<file path="src/rtl/hazard_ctl_pkg.sv">
// Shared definitions for the pipeline interlock controller: FSM encodings,
// timer width and default mul/div latencies.
package hazard_ctl_pkg;

  typedef enum logic [1:0] {
    HZ_RUN      = 2'd0,
    HZ_MUL_BUSY = 2'd1,
    HZ_DIV_BUSY = 2'd2
  } hz_state_t;

  localparam int TMR_W          = 6;
  localparam int MUL_CYCLES_DEF = 4;
  localparam int DIV_CYCLES_DEF = 33;
  localparam int CNT_W_DEF      = 16;

  function automatic logic [TMR_W-1:0] md_load_val(input logic is_div,
                                                  input int   mul_n,
                                                  input int   div_n);
    return is_div ? TMR_W'(div_n) : TMR_W'(mul_n);
  endfunction

endpackage

</file>
<file path="src/rtl/hazard_ctl_if.sv">
// Hazard-control bundle between the pipeline (master) and the interlock
// controller (slave).
interface hazard_ctl_if #(
  parameter int CNT_W = 16
);
  logic [4:0]       id_rs_rn;
  logic [4:0]       id_rt_rn;
  logic             id_use_rs;
  logic             id_use_rt;
  logic [4:0]       ex_wr_rn;
  logic             ex_is_load;
  logic             id_md_req;
  logic             id_md_div;
  logic             id_hilo_rd;
  logic             ext_wait;
  logic             stat_clr;
  logic             pause;
  logic             id_bubble;
  logic             md_go;
  logic             md_busy;
  logic             md_done;
  logic [CNT_W-1:0] stall_cnt;

  modport master (
    output id_rs_rn, id_rt_rn, id_use_rs, id_use_rt, ex_wr_rn, ex_is_load,
           id_md_req, id_md_div, id_hilo_rd, ext_wait, stat_clr,
    input  pause, id_bubble, md_go, md_busy, md_done, stall_cnt
  );

  modport slave (
    input  id_rs_rn, id_rt_rn, id_use_rs, id_use_rt, ex_wr_rn, ex_is_load,
           id_md_req, id_md_div, id_hilo_rd, ext_wait, stat_clr,
    output pause, id_bubble, md_go, md_busy, md_done, stall_cnt
  );
endinterface

</file>
<file path="src/rtl/hazard_ctl_md_timer.sv">
// Mul/div occupancy timer: loads a cycle count on issue, free-runs down to
// zero, and flags busy plus a one-cycle done pulse after the last busy cycle.
module hz_md_timer
  import hazard_ctl_pkg::*;
(
  input  logic             clk,
  input  logic             rst,
  input  logic             load,
  input  logic [TMR_W-1:0] load_val,
  output logic             busy,
  output logic             done,
  output logic             expire
);

  logic [TMR_W-1:0] tmr;

  always_ff @(posedge clk) begin
    if (rst) begin
      tmr  <= '0;
      busy <= 1'b0;
      done <= 1'b0;
    end else if (load) begin
      tmr  <= load_val;
      busy <= (load_val != '0);
      done <= 1'b0;
    end else if (busy) begin
      tmr  <= tmr - TMR_W'(1);
      busy <= (tmr != TMR_W'(1));
      done <= (tmr == TMR_W'(1));
    end else begin
      done <= 1'b0;
    end
  end

  // High in the final busy cycle; the FSM leaves its busy state on this edge.
  assign expire = busy && (tmr == TMR_W'(1));

endmodule

</file>
<file path="src/rtl/hazard_ctl.sv">
// Pipeline interlock controller: load-use, mul/div busy and external-wait
// stalls, mul/div issue sequencing and a saturating stall-cycle counter.
module hazard_ctl
  import hazard_ctl_pkg::*;
#(
  parameter int MUL_CYCLES = MUL_CYCLES_DEF,
  parameter int DIV_CYCLES = DIV_CYCLES_DEF,
  parameter int CNT_W      = CNT_W_DEF
) (
  input  logic         clk,
  input  logic         rst,
  hazard_ctl_if.slave  hz
);

  hz_state_t        state_q, state_d;
  logic             ldu, mdh;
  logic             pause, id_bubble, md_go;
  logic             md_busy, md_done, md_expire;
  logic [CNT_W-1:0] cnt;

  assign ldu = hz.ex_is_load && (hz.ex_wr_rn != 5'd0) &&
               ((hz.id_use_rs && (hz.ex_wr_rn == hz.id_rs_rn)) ||
                (hz.id_use_rt && (hz.ex_wr_rn == hz.id_rt_rn)));
  assign mdh = md_busy && (hz.id_hilo_rd || hz.id_md_req);

  // Priority: rst > ext_wait > mul/div hazard > load-use.
  always_comb begin
    pause     = 1'b0;
    id_bubble = 1'b0;
    md_go     = 1'b0;
    if (!rst) begin
      if (hz.ext_wait) begin
        pause = 1'b1;
      end else if (mdh || ldu) begin
        pause     = 1'b1;
        id_bubble = 1'b1;
      end else begin
        md_go = hz.id_md_req;
      end
    end
  end

  hz_md_timer u_md_timer (
    .clk      (clk),
    .rst      (rst),
    .load     (md_go),
    .load_val (md_load_val(hz.id_md_div, MUL_CYCLES, DIV_CYCLES)),
    .busy     (md_busy),
    .done     (md_done),
    .expire   (md_expire)
  );

  always_ff @(posedge clk) begin
    if (rst) state_q <= HZ_RUN;
    else     state_q <= state_d;
  end

  always_comb begin
    state_d = state_q;
    case (state_q)
      HZ_RUN:      if (md_go) state_d = hz.id_md_div ? HZ_DIV_BUSY : HZ_MUL_BUSY;
      HZ_MUL_BUSY,
      HZ_DIV_BUSY: if (md_expire) state_d = HZ_RUN;
      default:     state_d = HZ_RUN;
    endcase
  end

  // Saturating stall counter; a clear request wins over the increment.
  always_ff @(posedge clk) begin
    if (rst || hz.stat_clr) cnt <= '0;
    else if (pause && !(&cnt)) cnt <= cnt + CNT_W'(1);
  end

  assign hz.pause     = pause;
  assign hz.id_bubble = id_bubble;
  assign hz.md_go     = md_go;
  assign hz.md_busy   = md_busy;
  assign hz.md_done   = md_done;
  assign hz.stall_cnt = cnt;

endmodule

</file>
<file path="src/flat_wrapper.sv">
// flat-port wrapper written by rule: the top's interface ports become plain ports
module hazard_ctl_flat import hazard_ctl_pkg::*;
#(
  parameter int MUL_CYCLES = MUL_CYCLES_DEF,
  parameter int DIV_CYCLES = DIV_CYCLES_DEF,
  parameter int CNT_W      = CNT_W_DEF
)
  (clk, rst, hz_id_rs_rn, hz_id_rt_rn, hz_id_use_rs, hz_id_use_rt, hz_ex_wr_rn, hz_ex_is_load, hz_id_md_req, hz_id_md_div, hz_id_hilo_rd, hz_ext_wait, hz_stat_clr, hz_pause, hz_id_bubble, hz_md_go, hz_md_busy, hz_md_done, hz_stall_cnt);
  hazard_ctl_if #(.CNT_W(CNT_W)) hz_i ();
  input  logic clk;
  input  logic rst;
  input wire logic [$bits(hz_i.id_rs_rn)-1:0] hz_id_rs_rn;
  input wire logic [$bits(hz_i.id_rt_rn)-1:0] hz_id_rt_rn;
  input wire logic [$bits(hz_i.id_use_rs)-1:0] hz_id_use_rs;
  input wire logic [$bits(hz_i.id_use_rt)-1:0] hz_id_use_rt;
  input wire logic [$bits(hz_i.ex_wr_rn)-1:0] hz_ex_wr_rn;
  input wire logic [$bits(hz_i.ex_is_load)-1:0] hz_ex_is_load;
  input wire logic [$bits(hz_i.id_md_req)-1:0] hz_id_md_req;
  input wire logic [$bits(hz_i.id_md_div)-1:0] hz_id_md_div;
  input wire logic [$bits(hz_i.id_hilo_rd)-1:0] hz_id_hilo_rd;
  input wire logic [$bits(hz_i.ext_wait)-1:0] hz_ext_wait;
  input wire logic [$bits(hz_i.stat_clr)-1:0] hz_stat_clr;
  output wire logic [$bits(hz_i.pause)-1:0] hz_pause;
  output wire logic [$bits(hz_i.id_bubble)-1:0] hz_id_bubble;
  output wire logic [$bits(hz_i.md_go)-1:0] hz_md_go;
  output wire logic [$bits(hz_i.md_busy)-1:0] hz_md_busy;
  output wire logic [$bits(hz_i.md_done)-1:0] hz_md_done;
  output wire logic [$bits(hz_i.stall_cnt)-1:0] hz_stall_cnt;
  assign hz_i.id_rs_rn = hz_id_rs_rn;
  assign hz_i.id_rt_rn = hz_id_rt_rn;
  assign hz_i.id_use_rs = hz_id_use_rs;
  assign hz_i.id_use_rt = hz_id_use_rt;
  assign hz_i.ex_wr_rn = hz_ex_wr_rn;
  assign hz_i.ex_is_load = hz_ex_is_load;
  assign hz_i.id_md_req = hz_id_md_req;
  assign hz_i.id_md_div = hz_id_md_div;
  assign hz_i.id_hilo_rd = hz_id_hilo_rd;
  assign hz_i.ext_wait = hz_ext_wait;
  assign hz_i.stat_clr = hz_stat_clr;
  assign hz_pause = hz_i.pause;
  assign hz_id_bubble = hz_i.id_bubble;
  assign hz_md_go = hz_i.md_go;
  assign hz_md_busy = hz_i.md_busy;
  assign hz_md_done = hz_i.md_done;
  assign hz_stall_cnt = hz_i.stall_cnt;
  hazard_ctl #(.MUL_CYCLES(MUL_CYCLES), .DIV_CYCLES(DIV_CYCLES), .CNT_W(CNT_W)) u_core (.clk(clk), .rst(rst), .hz(hz_i));
endmodule
</file>
<file path="config.mk">
export PLATFORM = asap7
export DESIGN_NAME = hazard_ctl_flat
export DESIGN_NICKNAME = d
export VERILOG_FILES = /design/src/rtl/hazard_ctl_pkg.sv /design/src/rtl/hazard_ctl_if.sv /design/src/rtl/hazard_ctl_md_timer.sv /design/src/rtl/hazard_ctl.sv /design/src/flat_wrapper.sv
export SDC_FILE = /design/constraint.sdc
export NUM_CORES = 1
export LEC_CHECK = 0
export ABC_AREA = 1
export BUFFER_PORTS_ARGS = -buffer_cell BUFx2_ASAP7_75t_R
export CAP_MARGIN = 15
export CORE_ASPECT_RATIO = 1.75
export CORE_UTILIZATION = 61
export CORNER = TC
export CTS_BUF_LIST = BUFx8_ASAP7_75t_R
export DETAILED_ROUTE_END_ITERATION = 8
export PLACE_DENSITY = 0.89
export SYNTH_ARGS = -nofsm -noshare
export SYNTH_HDL_FRONTEND = slang
export SYNTH_SLANG_ARGS = --single-unit
</file>
<file path="constraint.sdc">
# times in ps, capacitances in fF
create_clock -name clk -period 830 [get_ports clk]
set_input_delay 41.5 -clock clk [delete_from_list [all_inputs] [get_ports clk]]
set_output_delay 41.5 -clock clk [all_outputs]
set_load 1 [all_outputs]
</file>
=== Yosys cells after proc, flatten, opt, wreduce, memory -nomap -nowiden ===
Cells that the tools add are included.

* $add $sub $neg: 2
* Equal/unequal tests: 4
* Multiplexer cells: 13
* Bitwise gates (word level): 1
* Reduce and logical (&&, ||, !) cells: 16

{| class="wikitable"
|+ Operators by type and width
! operator !! count
|-
| 6-bit two-way mux || 3
|-
| 16-bit by 1-bit adder with 16-bit output, second input constant || 1
|-
| 16-bit AND reduction || 1
|-
| 5-bit == test || 2
|-
| 1-bit two-way mux || 10
|-
| 6-bit by 1-bit == test with 1-bit output, second input constant || 1
|-
| 1-bit logical AND || 6
|-
| 6-bit by 1-bit != test with 1-bit output, second input constant || 1
|-
| 6-bit nonzero test || 1
|-
| 6-bit by 1-bit subtractor with 6-bit output, second input constant || 1
|-
| 5-bit nonzero test || 1
|-
| 1-bit logical OR || 4
|-
| 3-bit OR reduction || 1
|-
| 2-bit nonzero test || 1
|-
| 1-bit logical NOT || 1
|-
| 1-bit inverter || 1
|}

* Register bits: 24
* Bits of input ports: 25
* Output and inout bits: 21

=== Depth between registers and ports, before layout ===
Gate-level depths: netlist (run 1).

* Depth after elaboration: 9
* Depth in mapped cells: 12
* Mapped depth without buffers: 11

=== By module ===
From an unflattened synthesis (run 1), not the netlist that was laid out.

* Cell total of the unflattened synthesis: 247
* Area total of the unflattened synthesis: 31.945 µm²

{| class="wikitable"
|+ Modules (own cells, without submodules)
! module !! instances !! cells an instance !! area an instance (µm²) !! sequential area each (µm²)
|-
| hazard_ctl || 1 || 186 || 24.042 || 4.666
|-
| hz_md_timer || 1 || 61 || 7.902 || 2.333
|}

=== Worst setup path before layout (run 1) ===
No wires, ideal clock.

* Kind: reg2reg
* Start point: reg u_core.cnt[0], in the netlist u_core.hz.stall_cnt[0]
* End point: reg u_core.cnt[10], in the netlist u_core.hz.stall_cnt[10]
* Setup time: 21.5 ps
* Arrival time: 300.4 ps
* Setup slack: 508.1 ps
* Cell stages (with the launch flop): 10
* Clock period less this slack: 321.9 ps
* Cells stage by stage: DFFHQNx1 > NOR3x1 > NAND3x2 > NOR3x2 > NAND3x2 > NOR3x2 > NOR2x2 > BUFx6f > NAND2x1 > AOI21x1

* Word-level cells in the longest chain between the ends: 3

{| class="wikitable"
|+ RTL lines
! element !! RTL line !! text
|-
| start: declaration || hazard_ctl.sv:19 || <nowiki>logic [CNT_W-1:0] cnt;</nowiki>
|-
| start signal: assignment || hazard_ctl.sv:71 || <nowiki>else if (pause && !(&cnt)) cnt <= cnt + CNT_W'(1);</nowiki>
|-
| branches (longest 3 deep; another with 16-bit by 1-bit adder with 16-bit output) || - ||
|}

Several ways; the timed one is not identified.
A chain may end at the register's enable or synchronous reset.

=== Worst setup path in the final report (run 1) ===
* Start point: reg u_core.u_md_timer.busy
* End point: out hz_pause

* Word-level cells in the longest chain between the ends: 5

{| class="wikitable"
|+ RTL lines
! element !! RTL line !! text
|-
| start: declaration || hazard_ctl_md_timer.sv:10 || <nowiki>output logic busy,</nowiki>
|-
| start signal: assignment || hazard_ctl_md_timer.sv:24 || <nowiki>busy <= (load_val != '0);</nowiki>
|-
| start signal: assignment || hazard_ctl_md_timer.sv:28 || <nowiki>busy <= (tmr != TMR_W'(1));</nowiki>
|-
| 1-bit logical AND || hazard_ctl.sv:24 || <nowiki>assign mdh = md_busy && (hz.id_hilo_rd || hz.id_md_req);</nowiki>
|-
| 1-bit logical OR || hazard_ctl.sv:34 || <nowiki>end else if (mdh || ldu) begin</nowiki>
|-
| 1-bit two-way mux || hazard_ctl.sv:34 ||
|-
| 1-bit two-way mux || hazard_ctl.sv:32 || <nowiki>if (hz.ext_wait) begin</nowiki>
|-
| 1-bit two-way mux || hazard_ctl.sv:31 || <nowiki>if (!rst) begin</nowiki>
|-
| end: declaration || flat_wrapper.sv:23 || <nowiki>output wire logic [$bits(hz_i.pause)-1:0] hz_pause;</nowiki>
|}

Every way passes these cells.

==> results of run 1 <==
-- through the flow --
stage	instance area, µm²	std cells	hold slack, ps	setup slack (ps)	utilization [%]
CTS	31.4	317	9.31	439	76.3
global route	31.4	317	9.78	425	76.3
detailed placement	30.8	313	59.6	433	74.8
global placement	30.8	313	58.9	438	74.8
finish	31.4	317	8.40	438	76.3
floorplan	26.1	211	36.2	508	-
-- report_power, final --
group | leakage [nW] | internal (mW) | switching (mW)
logic | 19.5 | 0.00825 | 0.0102
clock network | 0.793 | 0.0129 | 0.0116
registers | 5.28 | 0.0358 | 0.00108
total | 25.6 | 0.0569 | 0.0229
-- final cells by class --
cell class              instances  area [µm²]  area share [%]
clock buffers                   3       0.525            1.67
clock inverters                 1      0.0729           0.232
inverters                      39        1.75            5.58
multi-input cells             143        16.9            54.0
flip-flops and latches         24        7.00            22.3
well taps                      62        1.81            5.76
repair buffers                 45        3.28            10.5
-- per-layer routing --
layer,vias up,global-route usage [%]
M5,0,2.26
M1,746,-
M7,-,0
M6,0,0
M2,931,12.7
M3,76,18.6
M4,18,3.71
-- flip-flops by register name (all words and copies together), names as in the netlist --
| name | cells |
|---|---|
| u_core.u_md_timer.busy | 1 |
| u_core.hz.stall_cnt | 16 |
| u_core.u_md_timer.done | 1 |
| u_core.u_md_timer.tmr | 6 |
-- final timing paths --
path                                              start                       to  depth (start not counted)
worst max-delay path             u_core.u_md_timer.busy                 hz_pause                          7
worst min-delay path                                rst   u_core.u_md_timer.busy                          2
worst max register to register   u_core.hz.stall_cnt[0]  u_core.hz.stall_cnt[12]                          8
worst min register to register  u_core.hz.stall_cnt[15]  u_core.hz.stall_cnt[15]                          1
-- kinds of logic (layout without fill, tap and decap cells) --
logic type / count (synthesis) / in the layout
buffers and inverters: 44 / 88
DFF: 24 / 24
AOI/OAI and AO/OA: 50 / 50
and+or+nand+nor: 71 / 71
xor gates and xnor gates: 22 / 22
-- cell usage in the layout (no fill, tap or decap), drive strengths merged --
master,Yosys,routed
NOR3,4,4
AOI211,1,1
AND3,7,7
OA21,3,3
OR2,1,1
AND2,2,2
BUF,5,48
XOR2,14,14
DFFHQN,24,24
INV,39,40
OAI21,20,20
NAND3,6,6
OA211,1,1
NAND2,29,29
OR4,1,1
AOI22,1,1
AOI21,22,22
NOR2,19,19
XNOR2,8,8
AND4,2,2
AO21,2,2
-- worst max-delay path, cell delays in order (launching register included) --
cell and delay (ps):
DFFHQNx1 67, INVx2 24, OA21x2 24, INVx1 17, NAND2x1 18, OAI21x1 86
INVx1 34, BUFx2 30
==> summary.md, run 1 <==
| Metric | Value |
|---|---|
| CTS Buffer Depth | 2 |
| Slew Viols, Final | 0 |
| Root Driver | BUFx8 |
| Type of origin of the critical path | register |
| Largest net degree at the start of global routing | 18 |
| Post-CTS Hold Fix Bufs | 0 |
| Post-synth net total | 236 |
| Normalized max-slew margin | 43.7% |
| Crit end category | output pin |
| Setup-failing EPs final | 0 |
| RSZ-0062 raised after global routing | no |
| # rows | 31 |
| Compound-Gate Fraction of Synth Area | 22.3% |
| First-pass GRT wire length | 756 µm |
| Critical setup path kind | reg -> out |
| Post-detail-place hpwl | 377 µm |
| Max Used Layer | M5 |
| Simple-gate share of the synthesized area | 29.0% |
| Routed vias | 1,771 |
| Max VDD drop | 1.64 mV |
| Clock skew | 2.81 ps |
| Crit path DAT | 350 ps |
| Worst Max-Slew Pin Slew | 180 ps |
| R2R setup slack | 453 ps |
| TritonCTS clock tree | built |
| Min cycle time layout | 392 ps |
| P&R area growth vs syn | 20.1% |
| Clock transition at the registers of the reported paths | 19 ps |
| Clock buffer count from CTS | 3 |
| I/O pin cnt | 46 |
| Initial core utilization | 63.5% |
| Placer Congestion | 0.532 |
| Total gr overflow | 0 |
| Core area | 41.1 µm² |
| Top FF cell, synth | DFFHQNx1 |
| DRT antenna net count | 0 |
| Final WL | 445 µm |
| Unique masters post-synth | 27 |
| P_leak | 25.6 nW |
| XOR/XNOR Fraction of Synth Area | 13.6% |
| Post-synthesis register bit count | 24 |
| Fill cell count | 223 |
| Final Hold Fails | 0 |
| Area leader, netlist | DFFHQNx1 |
| Crit path max fanout | 17 |
| Yosys warns | 1 |
| DR iter-0 viols | 29 |
| Most numerous cell in the Yosys netlist | INVx1 |
| Wire length on M2 | 135 µm |
| Fmax | 2550 MHz |
| Clock latency on the worst-skew pair | 47 ps |
| DRC Markers | 0 |
| Die Ht | 10.7 µm |
| Clock Sinks | 24 |
| Die Area | 74.0 µm² |
| DR WL M4 | 44 µm |
| Post-CTS Repair Setup Buffers | 0 |
| Via/cell ratio | 5.59 |
| GRT Overall Usage | 7.76% |
| Synth Cell Area | 26.1 µm² |
| Average wire per cell in the routed design | 1.40 µm |
| Top cells by count, synth | INVx1, NAND2x1, DFFHQNx1 |
| Post-synthesis sequential area ratio | 26.8% |
| Ant. Diodes | 0 |
| Critical Path RT | 789 ps |
| Share of cells above drive strength 1 | 32.9% |
| PD cells | 2540 nW/µm² |
| Min-delay worst type | in -> reg |
| Power consumption | 79.8 µW |
| M3 WL | 249 µm |
| H-Tree Depth | 1 |
| Fin Setup TNS | 0 ps |
| Final net count | 281 |
| Max_cap viols | 0 |
| IO buf count | 45 |
| Mapped Cells | 211 |
| Detailed-router iteration count before antenna repair | 4 |
| Largest cells by area after synthesis | DFFHQNx1, AOI21x1, NAND2x1 |
| Syn_area_per_cell | 0.124 µm² |
| Status | finished, final reports clean |
| Ys async rst share | 0% |
| Fin crit share | 47.2% |
| Post-synthesis adder-cell area fraction | 0% |
| Dominant combinational cell family by area after synthesis | simple AND/OR/NAND/NOR gates |
| Synth top area share | 26.8% |
| Vias in the first global route | 1,838 |
| Die X | 6.95 µm |
| Post-CTS resize count | 0 |
No activity file was read; power rests on OpenSTA's default activity.
==> inputs of run 2 (changes only) <==
--- a/config.mk
+++ b/config.mk
@@ -9,11 +9,11 @@
 export BUFFER_PORTS_ARGS = -buffer_cell BUFx2_ASAP7_75t_R
 export CAP_MARGIN = 15
 export CORE_ASPECT_RATIO = 1.75
-export CORE_UTILIZATION = 61
+export CORE_UTILIZATION = 51
 export CORNER = TC
 export CTS_BUF_LIST = BUFx8_ASAP7_75t_R
 export DETAILED_ROUTE_END_ITERATION = 8
-export PLACE_DENSITY = 0.89
+export PLACE_DENSITY = 0.8
 export SYNTH_ARGS = -nofsm -noshare
 export SYNTH_HDL_FRONTEND = slang
 export SYNTH_SLANG_ARGS = --single-unit
==> constraint.sdc (replaced) <==
# times in ps, capacitances in fF
create_clock -name clk -period 330 [get_ports clk]
set_input_delay 16.5 -clock clk [delete_from_list [all_inputs] [get_ports clk]]
set_output_delay 16.5 -clock clk [all_outputs]
set_load 1 [all_outputs]
==> summary.md, run 2 (synthesis gave the netlist of run 1 again) <==
| Metric | Value |
|---|---|
| Die Ht | 11.5 µm (was 10.7 µm) |
| Cell mode on critical path | INVx1 (unchanged) |
| Ant. Diodes | 0 (unchanged) |
| PD cells | 6480 nW/µm² (was 2540 nW/µm²) |
| Initial core utilization | 53.2% (was 63.5%) |
| First-pass GRT wire length | 755 µm (was 756 µm) |
| Failing checks | negative hold slack |
| Max VDD drop | 4.18 mV (was 1.64 mV) |
| DRT antenna net count | 0 (unchanged) |
| TritonCTS clock tree | built (unchanged) |
| Via/cell ratio | 5.34 (was 5.59) |
| CTS Buffer Depth | 2 (unchanged) |
| P&R area growth vs syn | 23.0% (was 20.1%) |
| Crit path max fanout | 16 (was 17) |
| Slew Viols, Final | 0 (unchanged) |
| Fill cell count | 280 (was 223) |
| Min-delay worst type | in -> reg (unchanged) |
| Inst Count DP | 323 (was 313) |
| Final WL | 436 µm (was 445 µm) |
| Type of origin of the critical path | register (unchanged) |
| Average wire per cell in the routed design | 1.33 µm (was 1.40 µm) |
| Worst Max-Slew Pin Slew | 104 ps (was 180 ps) |
| Worst path cell trace | INVx2 > OA21x2 > INVx1 > NAND2x1 > OAI21x1 > BUFx6f > INVx1 > BUFx2 (was INVx2 > OA21x2 > INVx1 > NAND2x1 > OAI21x1 > INVx1 > BUFx2) |
| Vias in the first global route | 1,836 (was 1,838) |
| CP max stage delay | 65 ps (was 86 ps) |
| Routed vias | 1,750 (was 1,771) |
| Commonest cells after routing, fill and taps aside | BUFx2, INVx1, NAND2x1 (unchanged) |
| Clock transition at the registers of the reported paths | 18 ps (was 19 ps) |
| GRT Overall Usage | 6.62% (was 7.76%) |
| Clock skew | 2.10 ps (was 2.81 ps) |
| Final Hold Fails | 1 (was 0) |
| Total gr overflow | 0 (unchanged) |
| # rows | 34 (was 31) |
| Die X | 7.41 µm (was 6.95 µm) |
| Status | finished, violations left (was finished, final reports clean) |
| Post-detail-place hpwl | 362 µm (was 377 µm) |
| Clock latency on the worst-skew pair | 46 ps (was 47 ps) |
| Final Non-Filler Cells | 328 (was 317) |
| Detailed-router iteration count before antenna repair | 2 (was 4) |
| Min cycle time layout | 318 ps |
| Clock buffer count from CTS | 3 (unchanged) |
| H-Tree Depth | 1 (unchanged) |
| DR iter-0 viols | 30 (was 29) |
| Critical setup path kind | reg -> out (unchanged) |
| Buf+Inv Stages, Crit Path | 5 (was 4) |
| Die Area | 85.0 µm² (was 74.0 µm²) |
| Largest net degree at the start of global routing | 17 (was 18) |
| Max FFs per register | 16 (unchanged) |
| Root Driver | BUFx8 (unchanged) |
| Crit end category | output pin (unchanged) |
| DRC Markers | 0 (unchanged) |
| Core area | 49.1 µm² (was 41.1 µm²) |
| IO buf count | 45 (unchanged) |
| Max_cap viols | 0 (unchanged) |
| Normalized max-slew margin | 67.6% (was 43.7%) |
| Placer Congestion | 0.528 (was 0.532) |
| CP top delay family | buffers and inverters (was compound AO/OA/AOI/OAI gates) |
| Clock Sinks | 24 (unchanged) |
| Final net count | 286 (was 281) |
| P_leak | 26.6 nW (was 25.6 nW) |
| I/O pin cnt | 46 (unchanged) |
| Share of cells above drive strength 1 | 34.2% (was 32.9%) |
| Fmax | 3140 MHz |
| Setup-failing EPs final | 0 (unchanged) |
| Crit path DAT | 302 ps (was 350 ps) |
| Critical Path RT | 314 ps (was 789 ps) |
| Fin crit share | 96.4% |
| Hold Slack | -0.443 ps (was 8.40 ps) |
| Most common cell after layout, fill and taps aside | BUFx2 (unchanged) |
| Fin Setup TNS | 0 ps (unchanged) |
| Slowest CP cell | DFFHQNx1 (was OAI21x1) |
[run 2: changes by cell type in the layout (fill, tap and decap cells not counted), sizes merged]
cell  before  now
BUF       48   54
INV       40   39
[run 2: metal layers]
layer | wire [µm] | GRT usage [%]
M5 | 17 | 2.69
M2 | 144 | 11.5
M7 | 0 | 0
M3 | 232 | 14.6
M4 | 42 | 3.22
M6 | 0 | 0
[run 2: through the flow]
step / instance area (µm²) / setup slack (ps) / power, mW / utilization (%) / hold WS (ps)
finish: 32.1 / 12.0 / 0.208 / 65.5 / -0.443
global route: 32.1 / -0.522 / 0.215 / 65.5 / 0.807
CTS: 32.1 / 4.49 / 0.210 / 65.4 / 0.546
detailed placement: 31.3 / 16.7 / 0.143 / 63.8 / 36.1
global placement: 31.3 / 20.8 / 0.143 / 63.8 / 36.1
floorplan: 26.1 / 8.08 / 0.132 / - / 11.2
[run 2: path summary, 6_finish.rpt]
kind	end	start	cells after the start	slack [ps]
min reg2reg	u_core.hz.stall_cnt[15]	u_core.hz.stall_cnt[15]	1	68
max reg2reg	u_core.hz.stall_cnt[1]	u_core.hz.stall_cnt[1]	8	19
max	hz_pause	u_core.u_md_timer.busy	8	12
min	u_core.u_md_timer.tmr[2]	rst	3	-0.4
[run 2: layout make-up]
cell class | count | area, µm² | share of cell area (%)
multi-input cells | 143 | 16.9 | 52.7
flip-flops and latches | 24 | 7.00 | 21.8
repair buffers | 50 | 3.76 | 11.7
well taps | 68 | 1.98 | 6.17
inverters | 39 | 1.75 | 5.44
clock buffers | 4 | 0.700 | 2.18
[run 2: worst min-delay path, delay by kind of cell]
family	cells	cell delay, ps
buffers and inverters	2	34
AOI/OAI and AO/OA	1	9
[run 2: timing repair]
item                                   CTS  global route
hold buffers                             1             0
endpoints found under the hold margin    2             0
setup buffers                            0             0
setup endpoints to repair                1             1
resized for setup                        1             2
[run 2: where the power goes]
part	switching, mW	internal [mW]
Clock	0.0273	0.0412
Combinational	0.0254	0.0218
Sequential	0.00248	0.0902
Total	0.0552	0.153
==> inputs of run 3 (changes only) <==
--- a/config.mk
+++ b/config.mk
@@ -9,11 +9,10 @@
 export BUFFER_PORTS_ARGS = -buffer_cell BUFx2_ASAP7_75t_R
 export CAP_MARGIN = 15
 export CORE_ASPECT_RATIO = 1.75
-export CORE_UTILIZATION = 51
+export CORE_UTILIZATION = 50
 export CORNER = TC
-export CTS_BUF_LIST = BUFx8_ASAP7_75t_R
 export DETAILED_ROUTE_END_ITERATION = 8
-export PLACE_DENSITY = 0.8
+export PLACE_DENSITY = 0.78
 export SYNTH_ARGS = -nofsm -noshare
 export SYNTH_HDL_FRONTEND = slang
 export SYNTH_SLANG_ARGS = --single-unit
==> summary.md, run 3 (synthesis gave the netlist of run 1 again) <==
| Metric | Value |
|---|---|
| Post-Route Utilization | 63.7% (was 65.5%) |
| Hold Slack | 3.77 ps (was -0.443 ps) |
| Fin crit share | 96.1% (was 96.4%) |
| Max_cap viols | 0 (unchanged) |
| Initial core utilization | 51.2% (was 53.2%) |
| Detailed-router iteration count before antenna repair | 2 (unchanged) |
| DRC Markers | 0 (unchanged) |
| Wire length on M2 | 142 µm (was 144 µm) |
| Hold wc startpoint | rst (unchanged) |
| Type of origin of the critical path | register (unchanged) |
| Core area | 51.0 µm² (was 49.1 µm²) |
| First-pass GRT wire length | 752 µm (was 755 µm) |
| Setup-failing EPs final | 0 (unchanged) |
| M3 WL | 246 µm (was 232 µm) |
| TritonCTS clock tree | built (unchanged) |
| Worst setup path startpoint | u_core.u_md_timer.busy (unchanged) |
| Fill cell count | 289 (was 280) |
| # rows | 35 (was 34) |
| Die X | 7.46 µm (was 7.41 µm) |
| Routed vias | 1,815 (was 1,750) |
| Via/cell ratio | 5.39 (was 5.34) |
| Placer Congestion | 0.570 (was 0.528) |
| CTS Buffer Depth | 2 (unchanged) |
| Vias in the first global route | 1,861 (was 1,836) |
| Largest net degree at the start of global routing | 17 (unchanged) |
| Clock transition at the registers of the reported paths | 43 ps (was 18 ps) |
| GRT Overall Usage | 6.52% (was 6.62%) |
| Post-detail-place hpwl | 376 µm (was 362 µm) |
| Root Driver | BUFx2 (was BUFx8) |
| Critical Path RT | 314 ps (about the same) |
| Die Ht | 11.6 µm (was 11.5 µm) |
| PD cells | 5680 nW/µm² (was 6480 nW/µm²) |
| Final Hold Fails | 0 (was 1) |
| Worst Max-Slew Pin Slew | 105 ps (was 104 ps) |
| Final WL | 446 µm (was 436 µm) |
| Slew Viols, Final | 0 (unchanged) |
| P&R area growth vs syn | 24.4% (was 23.0%) |
| IO buf count | 45 (unchanged) |
| Crit path max fanout | 16 (unchanged) |
| Max FFs per register | 16 (unchanged) |
| Average wire per cell in the routed design | 1.32 µm (was 1.33 µm) |
| Most common cell after layout, fill and taps aside | BUFx2 (unchanged) |
| Normalized max-slew margin | 67.2% (was 67.6%) |
| Final net count | 293 (was 286) |
| Final Non-Filler Cells | 337 (was 328) |
| H-Tree Depth | 1 (unchanged) |
| Min-delay worst type | in -> reg (unchanged) |
| Critical setup path kind | reg -> out (unchanged) |
| Clock skew | 4.61 ps (was 2.10 ps) |
| Clock Sinks | 24 (unchanged) |
| Die Area | 86.3 µm² (was 85.0 µm²) |
| Clock buffer count from CTS | 3 (unchanged) |
| Commonest cells after routing, fill and taps aside | BUFx2, INVx1, NAND2x1 (unchanged) |
| DR WL M4 | 41 µm (was 42 µm) |
| Crit path DAT | 301 ps (was 302 ps) |
| Min cycle time layout | 317 ps (was 318 ps) |
| Share of cells above drive strength 1 | 36.0% (was 34.2%) |
| Worst r2r src | u_core.hz.stall_cnt[1] (unchanged) |
| Max VDD drop | 2.32 mV (was 4.18 mV) |
| Status | finished, final reports clean (was finished, violations left) |
| Ant. Diodes | 0 (unchanged) |
| Inst Count DP | 325 (was 323) |
| Clock latency on the worst-skew pair | 50 ps (was 46 ps) |
| P_leak | 27.0 nW (was 26.6 nW) |
| DRT antenna net count | 0 (unchanged) |
| DR iter-0 viols | 10 (was 30) |
| Total gr overflow | 0 (unchanged) |
| I/O pin cnt | 46 (unchanged) |
| Fmax | 3150 MHz (was 3140 MHz) |
| Crit end category | output pin (unchanged) |
## run 3: cell types whose count changed in the layout (fill, tap and decap cells not counted)
cell    previous run  this run
BUFx3              3         5
BUFx6f             1         3
BUFx4f             0         1
BUFx2             46        52
BUFx8              4         0
## run 3: path summary, 6_finish.rpt
path / endpoint / slack, ps / cells past startpoint
setup / recovery: hz_pause / 13 / 8
hold / removal: u_core.u_md_timer.busy / 4 / 4
setup reg to reg: u_core.hz.stall_cnt[3] / 19 / 8
hold reg to reg: u_core.hz.stall_cnt[15] / 67 / 1
## run 3: area by class of cell
cell class                 instances  area (µm²)  share of cell area, %
multi-input combinational        143        16.9                   52.1
sequential                        24        7.00                   21.5
timing repair buffer              57        4.45                   13.7
tap                               70        2.04                   6.28
inverter                          39        1.75                   5.38
clock buffer                       4       0.335                   1.03
## run 3: repair_timing
item / CTS / global route
gates resized for setup: 1 / 2
pin swaps: 0 / 2
hold buffers: 4 / 0
setup buffers: 1 / 3
setup endpoints to repair: 1 / 16
hold endpoints to repair: 3 / 0
## run 3: critical path, stage by stage, from the launching register on
cell and delay (ps):
DFFHQNx1 65, INVx2 23, OA21x2 25, INVx1 15
NAND2x1 22, OAI21x1 21, BUFx6f 36, INVx1 18
BUFx2 23
## run 3: through the flow
stage | setup TNS [ps] | area (µm²) | setup WS [ps] | total power [mW]
2_1_floorplan | 0 | 26.1 | 8.08 | 0.132
3_3_place_gp | 0 | 31.4 | 19.7 | 0.143
4_1_cts | 0 | 32.1 | 1.69 | 0.183
5_1_grt | -0.786 | 32.5 | -0.786 | 0.190
3_5_place_dp | 0 | 31.4 | 14.6 | 0.143
6_report | 0 | 32.5 | 12.9 | 0.185
## run 3: power breakdown
group,internal [mW],leakage (nW),switching [mW],total [mW]
logic,0.0242,21.4,0.0268,0.0510
clock network,0.0150,0.341,0.0271,0.0421
registers,0.0892,5.28,0.00235,0.0916
total,0.128,27.0,0.0563,0.185
## run 3: routing by layer
metal / GRT usage (%) / part of all wire [%] / up-vias
M7: 0 / 0 / -
M6: 0 / 0 / 0
M4: 2.85 / 9.2 / 17
M5: 2.48 / 3.6 / 0
M3: 15.2 / 55 / 66
M1: - / - / 770
M2: 10.9 / 32 / 962
